### src/rtl/bcd_counter_chain_if.sv
// Bus bundle for bcd_counter_chain: control inputs, load data, count and carry outputs.
// Optional feature macro: BCD_UPDOWN_EN adds the up_dn direction signal.
interface bcd_counter_chain_if #(
    parameter int unsigned DIGITS = 4
);
    logic                  en;
    logic                  clr;
    logic                  load;
    logic [4*DIGITS-1:0]   load_val;
    logic [4*DIGITS-1:0]   count;
    logic [DIGITS-1:0]     digit_tc;
    logic                  tc;
    logic                  wrap;
`ifdef BCD_UPDOWN_EN
    logic                  up_dn;
`endif

    // Driver side: the clock divider / control logic upstream
    modport master (
        output en, clr, load, load_val,
`ifdef BCD_UPDOWN_EN
        output up_dn,
`endif
        input  count, digit_tc, tc, wrap
    );

    // Counter side
    modport slave (
        input  en, clr, load, load_val,
`ifdef BCD_UPDOWN_EN
        input  up_dn,
`endif
        output count, digit_tc, tc, wrap
    );
endinterface

### src/rtl/bcd_counter_chain.sv
// Synchronous N-digit cascaded BCD counter; digits share clk_div and are
// enabled through a combinational carry chain (no ripple clocking).
// Optional feature macro: BCD_UPDOWN_EN enables down-counting via up_dn.
module bcd_counter_chain #(
    parameter int unsigned DIGITS = 4,
    parameter bit          WRAP   = 1'b1
) (
    input  logic               clk_div,
    input  logic               rst,
    bcd_counter_chain_if.slave bus
);
    localparam int unsigned CW = 4 * DIGITS;

    logic [DIGITS:0] carry;
    logic [CW-1:0]   count_q;
    logic [CW-1:0]   count_step;
    logic [CW-1:0]   load_clean;
    logic            wrap_q;
    logic            sat_hold;
    logic [3:0]      dig;
    logic [3:0]      lv_dig;

    // Carry chain, per-digit step values and sanitised load data
    always_comb begin
        carry      = '0;
        count_step = count_q;
        load_clean = '0;
        dig        = '0;
        lv_dig     = '0;
        carry[0]   = bus.en & ~bus.clr & ~bus.load;
        for (int i = 0; i < int'(DIGITS); i++) begin
            dig = count_q[4*i +: 4];
`ifdef BCD_UPDOWN_EN
            if (!bus.up_dn) begin
                carry[i+1] = carry[i] & (dig == 4'd0);
                if (carry[i]) begin
                    count_step[4*i +: 4] = (dig == 4'd0) ? 4'd9 : 4'(dig - 4'd1);
                end
            end else
`endif
            begin
                carry[i+1] = carry[i] & (dig == 4'd9);
                if (carry[i]) begin
                    count_step[4*i +: 4] = (dig == 4'd9) ? 4'd0 : 4'(dig + 4'd1);
                end
            end
            // Non-BCD nibbles load as zero so count can never leave 0..9
            lv_dig = bus.load_val[4*i +: 4];
            load_clean[4*i +: 4] = (lv_dig > 4'd9) ? 4'd0 : lv_dig;
        end
    end

    // Saturating build freezes the count at the terminal value
    assign sat_hold = carry[DIGITS] & ~WRAP;

    // Count and wrap-pulse registers; priority rst > clr > load > en
    always_ff @(posedge clk_div) begin
        if (rst) begin
            count_q <= '0;
            wrap_q  <= 1'b0;
        end else if (bus.clr) begin
            count_q <= '0;
            wrap_q  <= 1'b0;
        end else if (bus.load) begin
            count_q <= load_clean;
            wrap_q  <= 1'b0;
        end else if (carry[0]) begin
            if (!sat_hold) begin
                count_q <= count_step;
            end
            wrap_q <= carry[DIGITS] & WRAP;
        end else begin
            wrap_q <= 1'b0;
        end
    end

    assign bus.count    = count_q;
    assign bus.digit_tc = carry[DIGITS:1];
    assign bus.tc       = carry[DIGITS];
    assign bus.wrap     = wrap_q;
endmodule

### src/flat_wrapper.sv
// flat-port wrapper written by rule: the top's interface ports become plain ports
module bcd_counter_chain_flat 
#(
    parameter int unsigned DIGITS = 4,
    parameter bit          WRAP   = 1'b1
)
  (clk_div, rst, bus_en, bus_clr, bus_load, bus_load_val, bus_count, bus_digit_tc, bus_tc, bus_wrap);
  bcd_counter_chain_if #(.DIGITS(DIGITS)) bus_i ();
  input  logic clk_div;
  input  logic rst;
  input wire logic [$bits(bus_i.en)-1:0] bus_en;
  input wire logic [$bits(bus_i.clr)-1:0] bus_clr;
  input wire logic [$bits(bus_i.load)-1:0] bus_load;
  input wire logic [$bits(bus_i.load_val)-1:0] bus_load_val;
  output wire logic [$bits(bus_i.count)-1:0] bus_count;
  output wire logic [$bits(bus_i.digit_tc)-1:0] bus_digit_tc;
  output wire logic [$bits(bus_i.tc)-1:0] bus_tc;
  output wire logic [$bits(bus_i.wrap)-1:0] bus_wrap;
  assign bus_i.en = bus_en;
  assign bus_i.clr = bus_clr;
  assign bus_i.load = bus_load;
  assign bus_i.load_val = bus_load_val;
  assign bus_count = bus_i.count;
  assign bus_digit_tc = bus_i.digit_tc;
  assign bus_tc = bus_i.tc;
  assign bus_wrap = bus_i.wrap;
  bcd_counter_chain #(.DIGITS(DIGITS), .WRAP(WRAP)) u_core (.clk_div(clk_div), .rst(rst), .bus(bus_i));
endmodule
### config.mk
export PLATFORM = asap7
export DESIGN_NAME = bcd_counter_chain_flat
export DESIGN_NICKNAME = d
export VERILOG_FILES = /design/src/rtl/bcd_counter_chain_if.sv /design/src/rtl/bcd_counter_chain.sv /design/src/flat_wrapper.sv
export SDC_FILE = /design/constraint.sdc
export NUM_CORES = 1
export LEC_CHECK = 0
export BUFFER_PORTS_ARGS = -buffer_cell BUFx2_ASAP7_75t_R
export CAP_MARGIN = 20
export CORE_MARGIN = 2.5
export CORE_UTILIZATION = 57
export CORNER = TC
export DETAILED_ROUTE_END_ITERATION = 8
export HOLD_SLACK_MARGIN = 12.0
export PLACE_DENSITY = 0.92
export SYNTH_ARGS = -nofsm -noshare
export SYNTH_HDL_FRONTEND = slang
export SYNTH_SLANG_ARGS = --single-unit
export TNS_END_PERCENT = 10
### constraint.sdc
# times in ps, capacitances in fF
create_clock -name clk_div -period 555 [get_ports clk_div]
set_input_delay 27.75 -clock clk_div [delete_from_list [all_inputs] [get_ports clk_div]]
set_output_delay 27.75 -clock clk_div [all_outputs]
set_load 3 [all_outputs]
# After elaboration in Yosys (flattened, before gate mapping)
# Index checks and enable logic that the tools add are counted.
# word_totals
reg_bits	17
input_bits	21
word_cells	48
# op_classes
n_addsub	4
n_lt_le_gt_ge	4
bitwise	9
muxes	13
eq_ne	4
n_reduce_logical	9
# ops
cell	count
4-bit two-way mux	11
16-bit two-way mux	2
4-bit by 1-bit adder with 4-bit output, second input constant	4
4-bit equality test, second input constant	4
4-bit > comparator, second input constant	4
2-bit nonzero test	4
1-bit bitwise AND	6
2-bit AND reduction	3
4-bit OR reduction	1
1-bit NOT	3
2-bit OR reduction	1

# Longest topological paths before layout
# Gate-level depths: netlist of run 1.
# depth
depth_word	9
ltp_mapped	6

# Least setup slack after synthesis of run 1
# OpenSTA, ideal clock, no wires.
# synth_timing
kind	register -> output
start	register u_core.count_q[0] (netlist: u_core.bus.count[0])
end	output port bus_digit_tc[3]
arrival_time_ps	242.2
path_slack_ps	285.0
path_stages_with_launch	7
path_buffers	2
path_cell_list	DFFHQNx1 -> INVx5 -> AND4x2 -> AND4x1 -> BUFx6f -> AND2x4 -> BUFx2
# synth_between
elab_chain_cells	5
# synth_rtl
element	line_no	source
from (decl)	bcd_counter_chain.sv:15	logic [CW-1:0] count_q;
from (signal assigned)	bcd_counter_chain.sv:65	count_q <= load_clean;
from (signal assigned)	bcd_counter_chain.sv:69	count_q <= count_step;
4-bit equality test	bcd_counter_chain.sv:42	carry[i+1] = carry[i] & (dig == 4'd9);
1-bit bitwise AND (3 in series)	bcd_counter_chain.sv:42	
named net bus_digit_tc[2]	flat_wrapper.sv:16	output wire logic [$bits(bus_i.digit_tc)-1:0] bus_digit_tc;
1-bit bitwise AND	bcd_counter_chain.sv:42	
to (decl)	flat_wrapper.sv:16	
# The timed path passes the listed nets, and every way through them passes these cells.

# Worst setup path after layout of run 1
# layout_timing
start	input port bus_load
end	output port bus_digit_tc[3]
# layout_between
elab_chain_cells	6
# layout_rtl
element	line_no	source
from (decl)	flat_wrapper.sv:13	input wire logic [$bits(bus_i.load)-1:0] bus_load;
1-bit NOT	bcd_counter_chain.sv:30	carry[0] = bus.en & ~bus.clr & ~bus.load;
1-bit bitwise AND	bcd_counter_chain.sv:30	
1-bit bitwise AND (4 in series)	bcd_counter_chain.sv:42	
# No other way between the ends.

==> results of run 1 <==
==> cell families after synthesis <==
family                 share of synthesized area [%]
AND/OR/NAND/NOR                                 27.9
flip-flops                                      26.1
XOR/XNOR                                        4.22
AO/OA/AOI/OAI                                   30.3
buffers and inverters                           11.4
==> state kept, by name, summed over array words and instances, names as in the netlist <==
signal and count:
u_core.bus.count 16, u_core.bus.wrap 1
==> layout make-up <==
cell class / instances / area (um2) / area share [%]
Timing Repair Buffer: 47 / 3.43 / 14.8
Multi-Input combinational cell: 111 / 11.9 / 51.4
Sequential cell: 17 / 4.96 / 21.5
Tap cell: 40 / 1.17 / 5.05
Inverter: 28 / 1.37 / 5.94
Clock buffer: 4 / 0.292 / 1.26
==> what timing repair did <==
action	4_1_cts	5_1_grt
endpoints found under the hold margin	3	0
endpoints found under the setup margin	0	0
hold buffers	5	0
==> worst paths after layout <==
path / from / to / slack, ps / cells after the start
max reg2reg: u_core.bus.count[0] / u_core.bus.count[9] / 278 / 5
min: rst / u_core.bus.wrap / 19 / 4
max: bus_load / bus_digit_tc[3] / 194 / 6
min reg2reg: u_core.bus.count[11] / u_core.bus.count[11] / 77 / 2
==> worst max-delay path, cell delays in order <==
cell and delay (ps):
BUFx2 56, INVx1 82, AND3x4 51, AND4x1 59
AND2x4 29, BUFx2 23
==> cell usage in the layout (no fill, tap or decap), drive strengths merged <==
cell type | synthesis | layout
AND2 | 7 | 7
AND3 | 8 | 8
AND4 | 6 | 6
AO21 | 12 | 12
AO22 | 1 | 1
AO32 | 5 | 5
AOI21 | 4 | 4
AOI211 | 3 | 3
AOI221 | 1 | 1
BUF | 9 | 51
DFFHQN | 17 | 17
INV | 28 | 28
NAND2 | 5 | 5
NOR2 | 10 | 10
OA21 | 10 | 10
OA211 | 11 | 11
OA33 | 1 | 1
OAI21 | 3 | 3
OR2 | 1 | 1
OR3 | 11 | 11
OR4 | 5 | 5
OR5 | 2 | 2
XNOR2 | 4 | 4
XOR2 | 1 | 1
==> layer usage <==
metal	part of all wire, %	GRT usage, %	up-vias
M1	-	-	669
M2	34	10.3	849
M3	44	9.14	145
M4	16	3.38	27
M5	6.9	2.03	0
M6	0	0	0
M7	0	0	-
==> where the power goes <==
| group | internal (W) | leakage, nW | switching [W] |
|---|---|---|---|
| combinational | 0.00000903 | 16.8 | 0.00000951 |
| sequential | 0.0000372 | 3.76 | 0.00000164 |
| clock | 0.00000735 | 0.273 | 0.0000109 |
==> through the flow <==
stage | cells | cell area (um2) | power [W]
3_5_place_dp | 238 | 22.4 | 0.0000583
3_3_place_gp | 238 | 22.4 | 0.0000580
4_1_cts | 247 | 23.1 | 0.0000756
2_1_floorplan | 165 | 19.0 | 0.0000529
5_1_grt | 247 | 23.1 | 0.0000778
6_report | 247 | 23.1 | 0.0000757
==> flow_summary.ini, run 1 <==
[placement]
dp_hpwl_um = 389
place_congestion = 0.501
portBuffers = 42
post-place-ws_ps = 199

[sta]
setup_violations = 0
whs_ps = 18.5
fmax_mhz = 2770
layout_setup_ws_ps = 194
skew_ps = 3.22
hold_violations = 0
worst_pin_slew_ps = 126
layout_min_cycle_time_ps = 361
rsz0062_at_grt = false
drv_slew = 0
final.setup.tns_ps = 0
slew_headroom_pct = 60.7
final.period_utilization_pct = 65.0

[synth]
syn_area_um2 = 19.0
synth_nets = 186
ys_ff_latch = 17
yosysWarningCount = 1
avgSynthCellArea_um2 = 0.115
netlist_instances = 165
yosysTopAreaCell = DFFHQNx1
async_reset_ff_share_pct = 0
synth_most_common_cell = INVx1
yosysSeqAreaShare_pct = 26.1
yosys-top-cells-area = DFFHQNx1 26%, OA211x2 6.8%, AO21x1 5.5%
synthTopCellsByCount = 22 x INVx1, 17 x DFFHQNx1, 12 x AO21x1
synth.distinct_cells = 33
synth_top_area_share_pct = 26.1
synth_ff_type = DFFHQNx1

[clock_tree]
cts-root-buf = BUFx2
cts_resized = 0
clkSinkCount = 17
cts_tree = done
path_clk_slew_ps = 29
cts_buffers = 3
cts.htree.levels = 1
cts_buffer_depth = 2
cts_setup_buffers = 0
clock_latency_ps = 45

[floorplan]
num_io_pins = 43
die_w_um = 10.8
die_area_um2 = 116
start_util_pct = 61.5
core-area_um2 = 30.9
std_cell_rows = 20
fp.dieH_um = 10.8

[layout]
nFillCells = 157
syn_to_final_growth_pct = 21.5
post-route-util_pct = 74.7
antenna_cells = 0
nets = 229
drive_gt1_share_pct = 46.9

[critical_path]
cp.arrival_ps = 333
path_class = primary input to output pin
cp_max_fo = 33
worst_setup_path_end_kind = output pin
start_kind = primary input
cp.required_ps = 527

[route]
drc_errors = 0
wl_m4_um = 76
dr_wl_m3_um = 209
vias = 1690
wire_per_inst_um = 1.94
totalWireLength_um = 480
drt-vias-per-instance = 6.84
m2_length_um = 161
ant_nets = 0
drt_iter0_drc = 22
dr.pass1.iters = 3

[global_route]
grt_overflow_total = 0
grt_start_max_net_pins = 34
grt_pass1_wl_um = 749
grt_pass1_vias = 1588
grt_usage_pct = 5.05

[power]
irDropWorstVdd_mv = 1.75
power_leakage_nw = 20.8
pwr_density_cell_nw_per_um2 = 3280

[status]
status = complete, no violations

[job]
max_cap_violations = 0

[hold_path]
min_path_type = primary input to register
(Power assumes the default switching activity.)
==> run 2: changes to the inputs <==
--- a/config.mk
+++ b/config.mk
@@ -8,11 +8,11 @@
 export BUFFER_PORTS_ARGS = -buffer_cell BUFx2_ASAP7_75t_R
 export CAP_MARGIN = 20
 export CORE_MARGIN = 2.5
-export CORE_UTILIZATION = 57
+export CORE_UTILIZATION = 48
 export CORNER = TC
 export DETAILED_ROUTE_END_ITERATION = 8
 export HOLD_SLACK_MARGIN = 12.0
-export PLACE_DENSITY = 0.92
+export PLACE_DENSITY = 0.83
 export SYNTH_ARGS = -nofsm -noshare
 export SYNTH_HDL_FRONTEND = slang
 export SYNTH_SLANG_ARGS = --single-unit
==> constraint.sdc (replaced) <==
# times in ps, capacitances in fF
create_clock -name clk_div -period 312 [get_ports clk_div]
set_input_delay 15.6 -clock clk_div [delete_from_list [all_inputs] [get_ports clk_div]]
set_output_delay 15.6 -clock clk_div [all_outputs]
set_load 3 [all_outputs]
==> flow_summary.ini, run 2 (synthesis gave the netlist of run 1 again) <==
[status]
status = complete, no violations

[route]
totalWireLength_um = 506
drc_errors = 0
wl_m4_um = 68
wire_per_inst_um = 1.95
vias = 1713
ant_nets = 0
dr.pass1.iters = 4
drt-vias-per-instance = 6.59
dr_wl_m3_um = 233
m2_length_um = 171
top_layer = M5
drt_iter0_drc = 58

[hold_path]
min_path_type = primary input to register
hold-path-cell-count = 3
hold_end = u_core.bus.count[0]
hp-start = bus_load_val[0]

[global_route]
grt_overflow_total = 0
grt_start_max_net_pins = 19
grt_usage_pct = 4.92
grt_pass1_vias = 1699
grt_pass1_wl_um = 811

[clock_tree]
cts-root-buf = BUFx2
path_clk_slew_ps = 31
clkSinkCount = 17
cts_buffer_depth = 2
cts_buffers = 3
cts_setup_buffers = 0
cts.htree.levels = 1
clock_latency_ps = 45
cts_tree = done

[critical_path]
worstRegToRegCells = 5
crit_buf_inv = 2
crit_family = simple AND/OR/NAND/NOR gates
cp.arrival_ps = 281
cp_max_fo = 7
cp_slowest_stage_delay_ps = 69
cp.required_ps = 296
path_class = register to output pin
start_kind = register
path_depth = 5
r2r_start = u_core.bus.count[3]
worst_setup_path_end_kind = output pin
r2r_slack_ps = 47
cp_common_cell = AND4x2
crit_chain = INVx3 -> AND4x2 -> AND4x2 -> AND2x4 -> BUFx2
slowest_stage = DFFHQNx1
r2r_end = u_core.bus.count[9]

[floorplan]
start_util_pct = 51.5
die_w_um = 11.3
num_io_pins = 43
fp.dieH_um = 11.3
std_cell_rows = 22
die_area_um2 = 127
core-area_um2 = 36.9

[placement]
portBuffers = 42
dp.cells = 246
dp_hpwl_um = 405
place_congestion = 0.500

[power]
switching_share_pct = 29.6
pwr_density_cell_nw_per_um2 = 5730
irDropWorstVdd_mv = 2.32
internal-power_w = 0.0000965
seq_power_share_pct = 50.1
power_leakage_nw = 21.9
power.clock.fraction_pct = 24.4
pwr-share-comb_pct = 25.5
switchingPower_w = 0.0000406

[layout]
mostFrequentLayoutCell = BUFx2
syn_to_final_growth_pct = 25.9
antenna_cells = 0
layoutNonFillerInstCount = 260
drive_gt1_share_pct = 49.5
nets = 238
layout_common_cells = 56 x BUFx2, 22 x INVx1, 17 x DFFHQNx1
largest_register_ffs = 16

[sta]
hold_violations = 0
final.setup.tns_ps = 0
setup_violations = 0
slew_headroom_pct = 76.3
layout_min_cycle_time_ps = 296
rsz0062_at_grt = false
drv_slew = 0
final.period_utilization_pct = 95.0
worst_pin_slew_ps = 75.8
fmax_mhz = 3380
skew_ps = 3.78

[job]
max_cap_violations = 0
[run 2: area by class of cell]
class                   count  area, um2
fillers                   208       13.0
clock buffers               4      0.292
well taps                  44       1.28
repair buffers             56       4.14
multi-input cells         111       11.9
inverters                  28       1.37
flip-flops and latches     17       4.96
[run 2: power by group through the flow]
stage	logic, W	registers, W	clock network [W]
detailed placement	0.0000333	0.0000715	0
finish	0.0000349	0.0000687	0.0000335
CTS	0.0000350	0.0000687	0.0000337
global route	0.0000367	0.0000688	0.0000355
global placement	0.0000327	0.0000714	0
floorplan	0.0000228	0.0000712	0
[run 2: routing by layer]
| layer | track usage [%] | vias up |
|---|---|---|
| M1 | - | 687 |
| M2 | 9.56 | 890 |
| M3 | 9.22 | 112 |
| M4 | 3.28 | 24 |
| M5 | 2.00 | 0 |
| M6 | 0 | 0 |
| M7 | 0 | - |
[run 2: per-stage QoR]
stage	instance area (um2)	util, %	setup slack, ps	power (W)	hold WS (ps)
3_5_place_dp	22.9	62.1	47.0	0.000105	43.4
3_3_place_gp	22.9	62.1	55.9	0.000104	43.5
5_1_grt	23.9	64.9	4.68	0.000141	12.8
2_1_floorplan	19.0	-	45.9	0.0000940	23.0
6_report	23.9	64.9	15.7	0.000137	12.5
4_1_cts	23.9	64.8	5.25	0.000137	12.6
[run 2: repair_timing]
item	4_1_cts	5_1_grt
hold buffers	10	0
setup endpoints to repair	0	2
gates resized for setup	0	1
endpoints found under the hold margin	5	0
[run 2: how the worst max path moves through the flow]
stage | start | endpoint | slack (ps)
global placement | u_core.bus.count[3] | u_core.bus.count[9] | 56
finish | u_core.bus.count[3] | bus_digit_tc[3] | 16
floorplan | u_core.bus.count[0] | u_core.bus.wrap | 46
CTS | u_core.bus.count[3] | bus_digit_tc[3] | 5
detailed placement | u_core.bus.count[3] | u_core.bus.count[9] | 47
global route | u_core.bus.count[3] | bus_digit_tc[3] | 5
[run 2: worst min-delay path, cell delays in order]
cell and delay, ps:
BUFx2 15, AO32x1 23, OA21x2 23
==> run 3: changes to the inputs <==
--- a/config.mk
+++ b/config.mk
@@ -13,6 +13,7 @@
 export DETAILED_ROUTE_END_ITERATION = 8
 export HOLD_SLACK_MARGIN = 12.0
 export PLACE_DENSITY = 0.83
+export RECOVER_POWER = 100
 export SYNTH_ARGS = -nofsm -noshare
 export SYNTH_HDL_FRONTEND = slang
 export SYNTH_SLANG_ARGS = --single-unit
==> flow_summary.ini, run 3 (synthesis gave the netlist of run 1 again) <==
[floorplan]
num_io_pins = 43
core-area_um2 = 36.9
std_cell_rows = 22
start_util_pct = 51.5
fp.dieH_um = 11.3
die_area_um2 = 127
die_w_um = 11.3

[global_route]
grt_overflow_total = 0
grt_pass1_vias = 1699
grt_pass1_wl_um = 811
grt_start_max_net_pins = 19
grt_usage_pct = 4.92

[route]
vias = 1710
ant_nets = 0
totalWireLength_um = 505
drt-vias-per-instance = 6.58
drt_iter0_drc = 61
wire_per_inst_um = 1.94
dr.pass1.iters = 3
drc_errors = 0

[layout]
antenna_cells = 0
largest_register_ffs = 16
syn_to_final_growth_pct = 25.6
drive_gt1_share_pct = 48.6
nets = 238
mostFrequentLayoutCell = BUFx2
layout_common_cells = 58 x BUFx2, 24 x INVx1, 17 x DFFHQNx1

[critical_path]
startpoint = u_core.bus.count[8]
worst_setup_path_end_kind = output pin
cp_max_fo = 7
start_kind = register
worstRegToRegCells = 6
cp.arrival_ps = 282
cp.required_ps = 296
r2r_start = u_core.bus.count[0]
r2r_end = u_core.bus.count[7]
r2r_slack_ps = 43
path_class = register to output pin

[sta]
slew_headroom_pct = 76.1
layout_setup_ws_ps = 14.6
whs_ps = 12.5
fmax_mhz = 3360
final.period_utilization_pct = 95.3
layout_min_cycle_time_ps = 297
rsz0062_at_grt = false
hold_violations = 0
setup_violations = 0
drv_slew = 0
final.setup.tns_ps = 0
skew_ps = 3.80
worst_pin_slew_ps = 76.3

[clock_tree]
cts_setup_buffers = 0
cts_tree = done
clock_latency_ps = 45
cts_buffers = 3
cts_buffer_depth = 2
cts-root-buf = BUFx2
cts.htree.levels = 1
clkSinkCount = 17
path_clk_slew_ps = 31

[power]
irDropWorstVdd_mv = 2.31
power_leakage_nw = 21.7
p_total_w = 0.000137
pwr_density_cell_nw_per_um2 = 5730

[hold_path]
hold-path-cell-count = 3
hold_end = u_core.bus.count[0]
min_path_type = primary input to register
hp-start = bus_load_val[0]

[placement]
dp_hpwl_um = 405
portBuffers = 42
place_congestion = 0.500
post-place-ws_ps = 47.0

[status]
status = complete, no violations

[job]
max_cap_violations = 0
[run 3: final cells by class]
cell class,instances,area [um2]
Multi-Input combinational cell,111,11.9
Inverter,28,1.34
Clock buffer,4,0.292
Sequential cell,17,4.96
Timing Repair Buffer,56,4.11
Fill cell,212,13.0
Tap cell,44,1.28
[run 3: worst max-delay path, cell delays in order (launching register included)]
cell,delay (ps)
DFFHQNx1,74
INVx1,29
AND4x1,34
AND4x2,51
AND2x4,25
BUFx2,23
[run 3: how the worst max path moves through the flow]
stage,to
finish,bus_digit_tc[3]
global route,bus_digit_tc[3]
floorplan,u_core.bus.wrap
CTS,bus_digit_tc[3]
global placement,u_core.bus.count[9]
detailed placement,u_core.bus.count[9]
[run 3: power by group]
| group | internal, W | switching, W | leakage [nW] |
|---|---|---|---|
| logic | 0.0000171 | 0.0000177 | 17.6 |
| clock network | 0.0000131 | 0.0000203 | 0.273 |
| registers | 0.0000661 | 0.00000245 | 3.76 |
| total | 0.0000963 | 0.0000405 | 21.7 |
[run 3: repair_timing]
action / in CTS / in global routing
endpoints found under the hold margin: 5 / 0
hold buffers: 10 / 0
gates resized for setup: 0 / 1
endpoints found under the setup margin: 0 / 2
[run 3: per-stage QoR]
stage | instance area (um2) | instances | util [%]
floorplan | 19.0 | 165 | -
global placement | 22.9 | 246 | 62.1
detailed placement | 22.9 | 246 | 62.1
CTS | 23.9 | 260 | 64.8
global route | 23.9 | 260 | 64.7
finish | 23.9 | 260 | 64.7
[run 3: layer usage]
metal | global-route usage [%] | routed length (um) | vias to the layer above
M1 | - | - | 687
M2 | 9.56 | 170 | 886
M3 | 9.22 | 232 | 113
M4 | 3.28 | 70 | 24
M5 | 2.00 | 32 | 0
M6 | 0 | 0 | 0
M7 | 0 | 0 | -
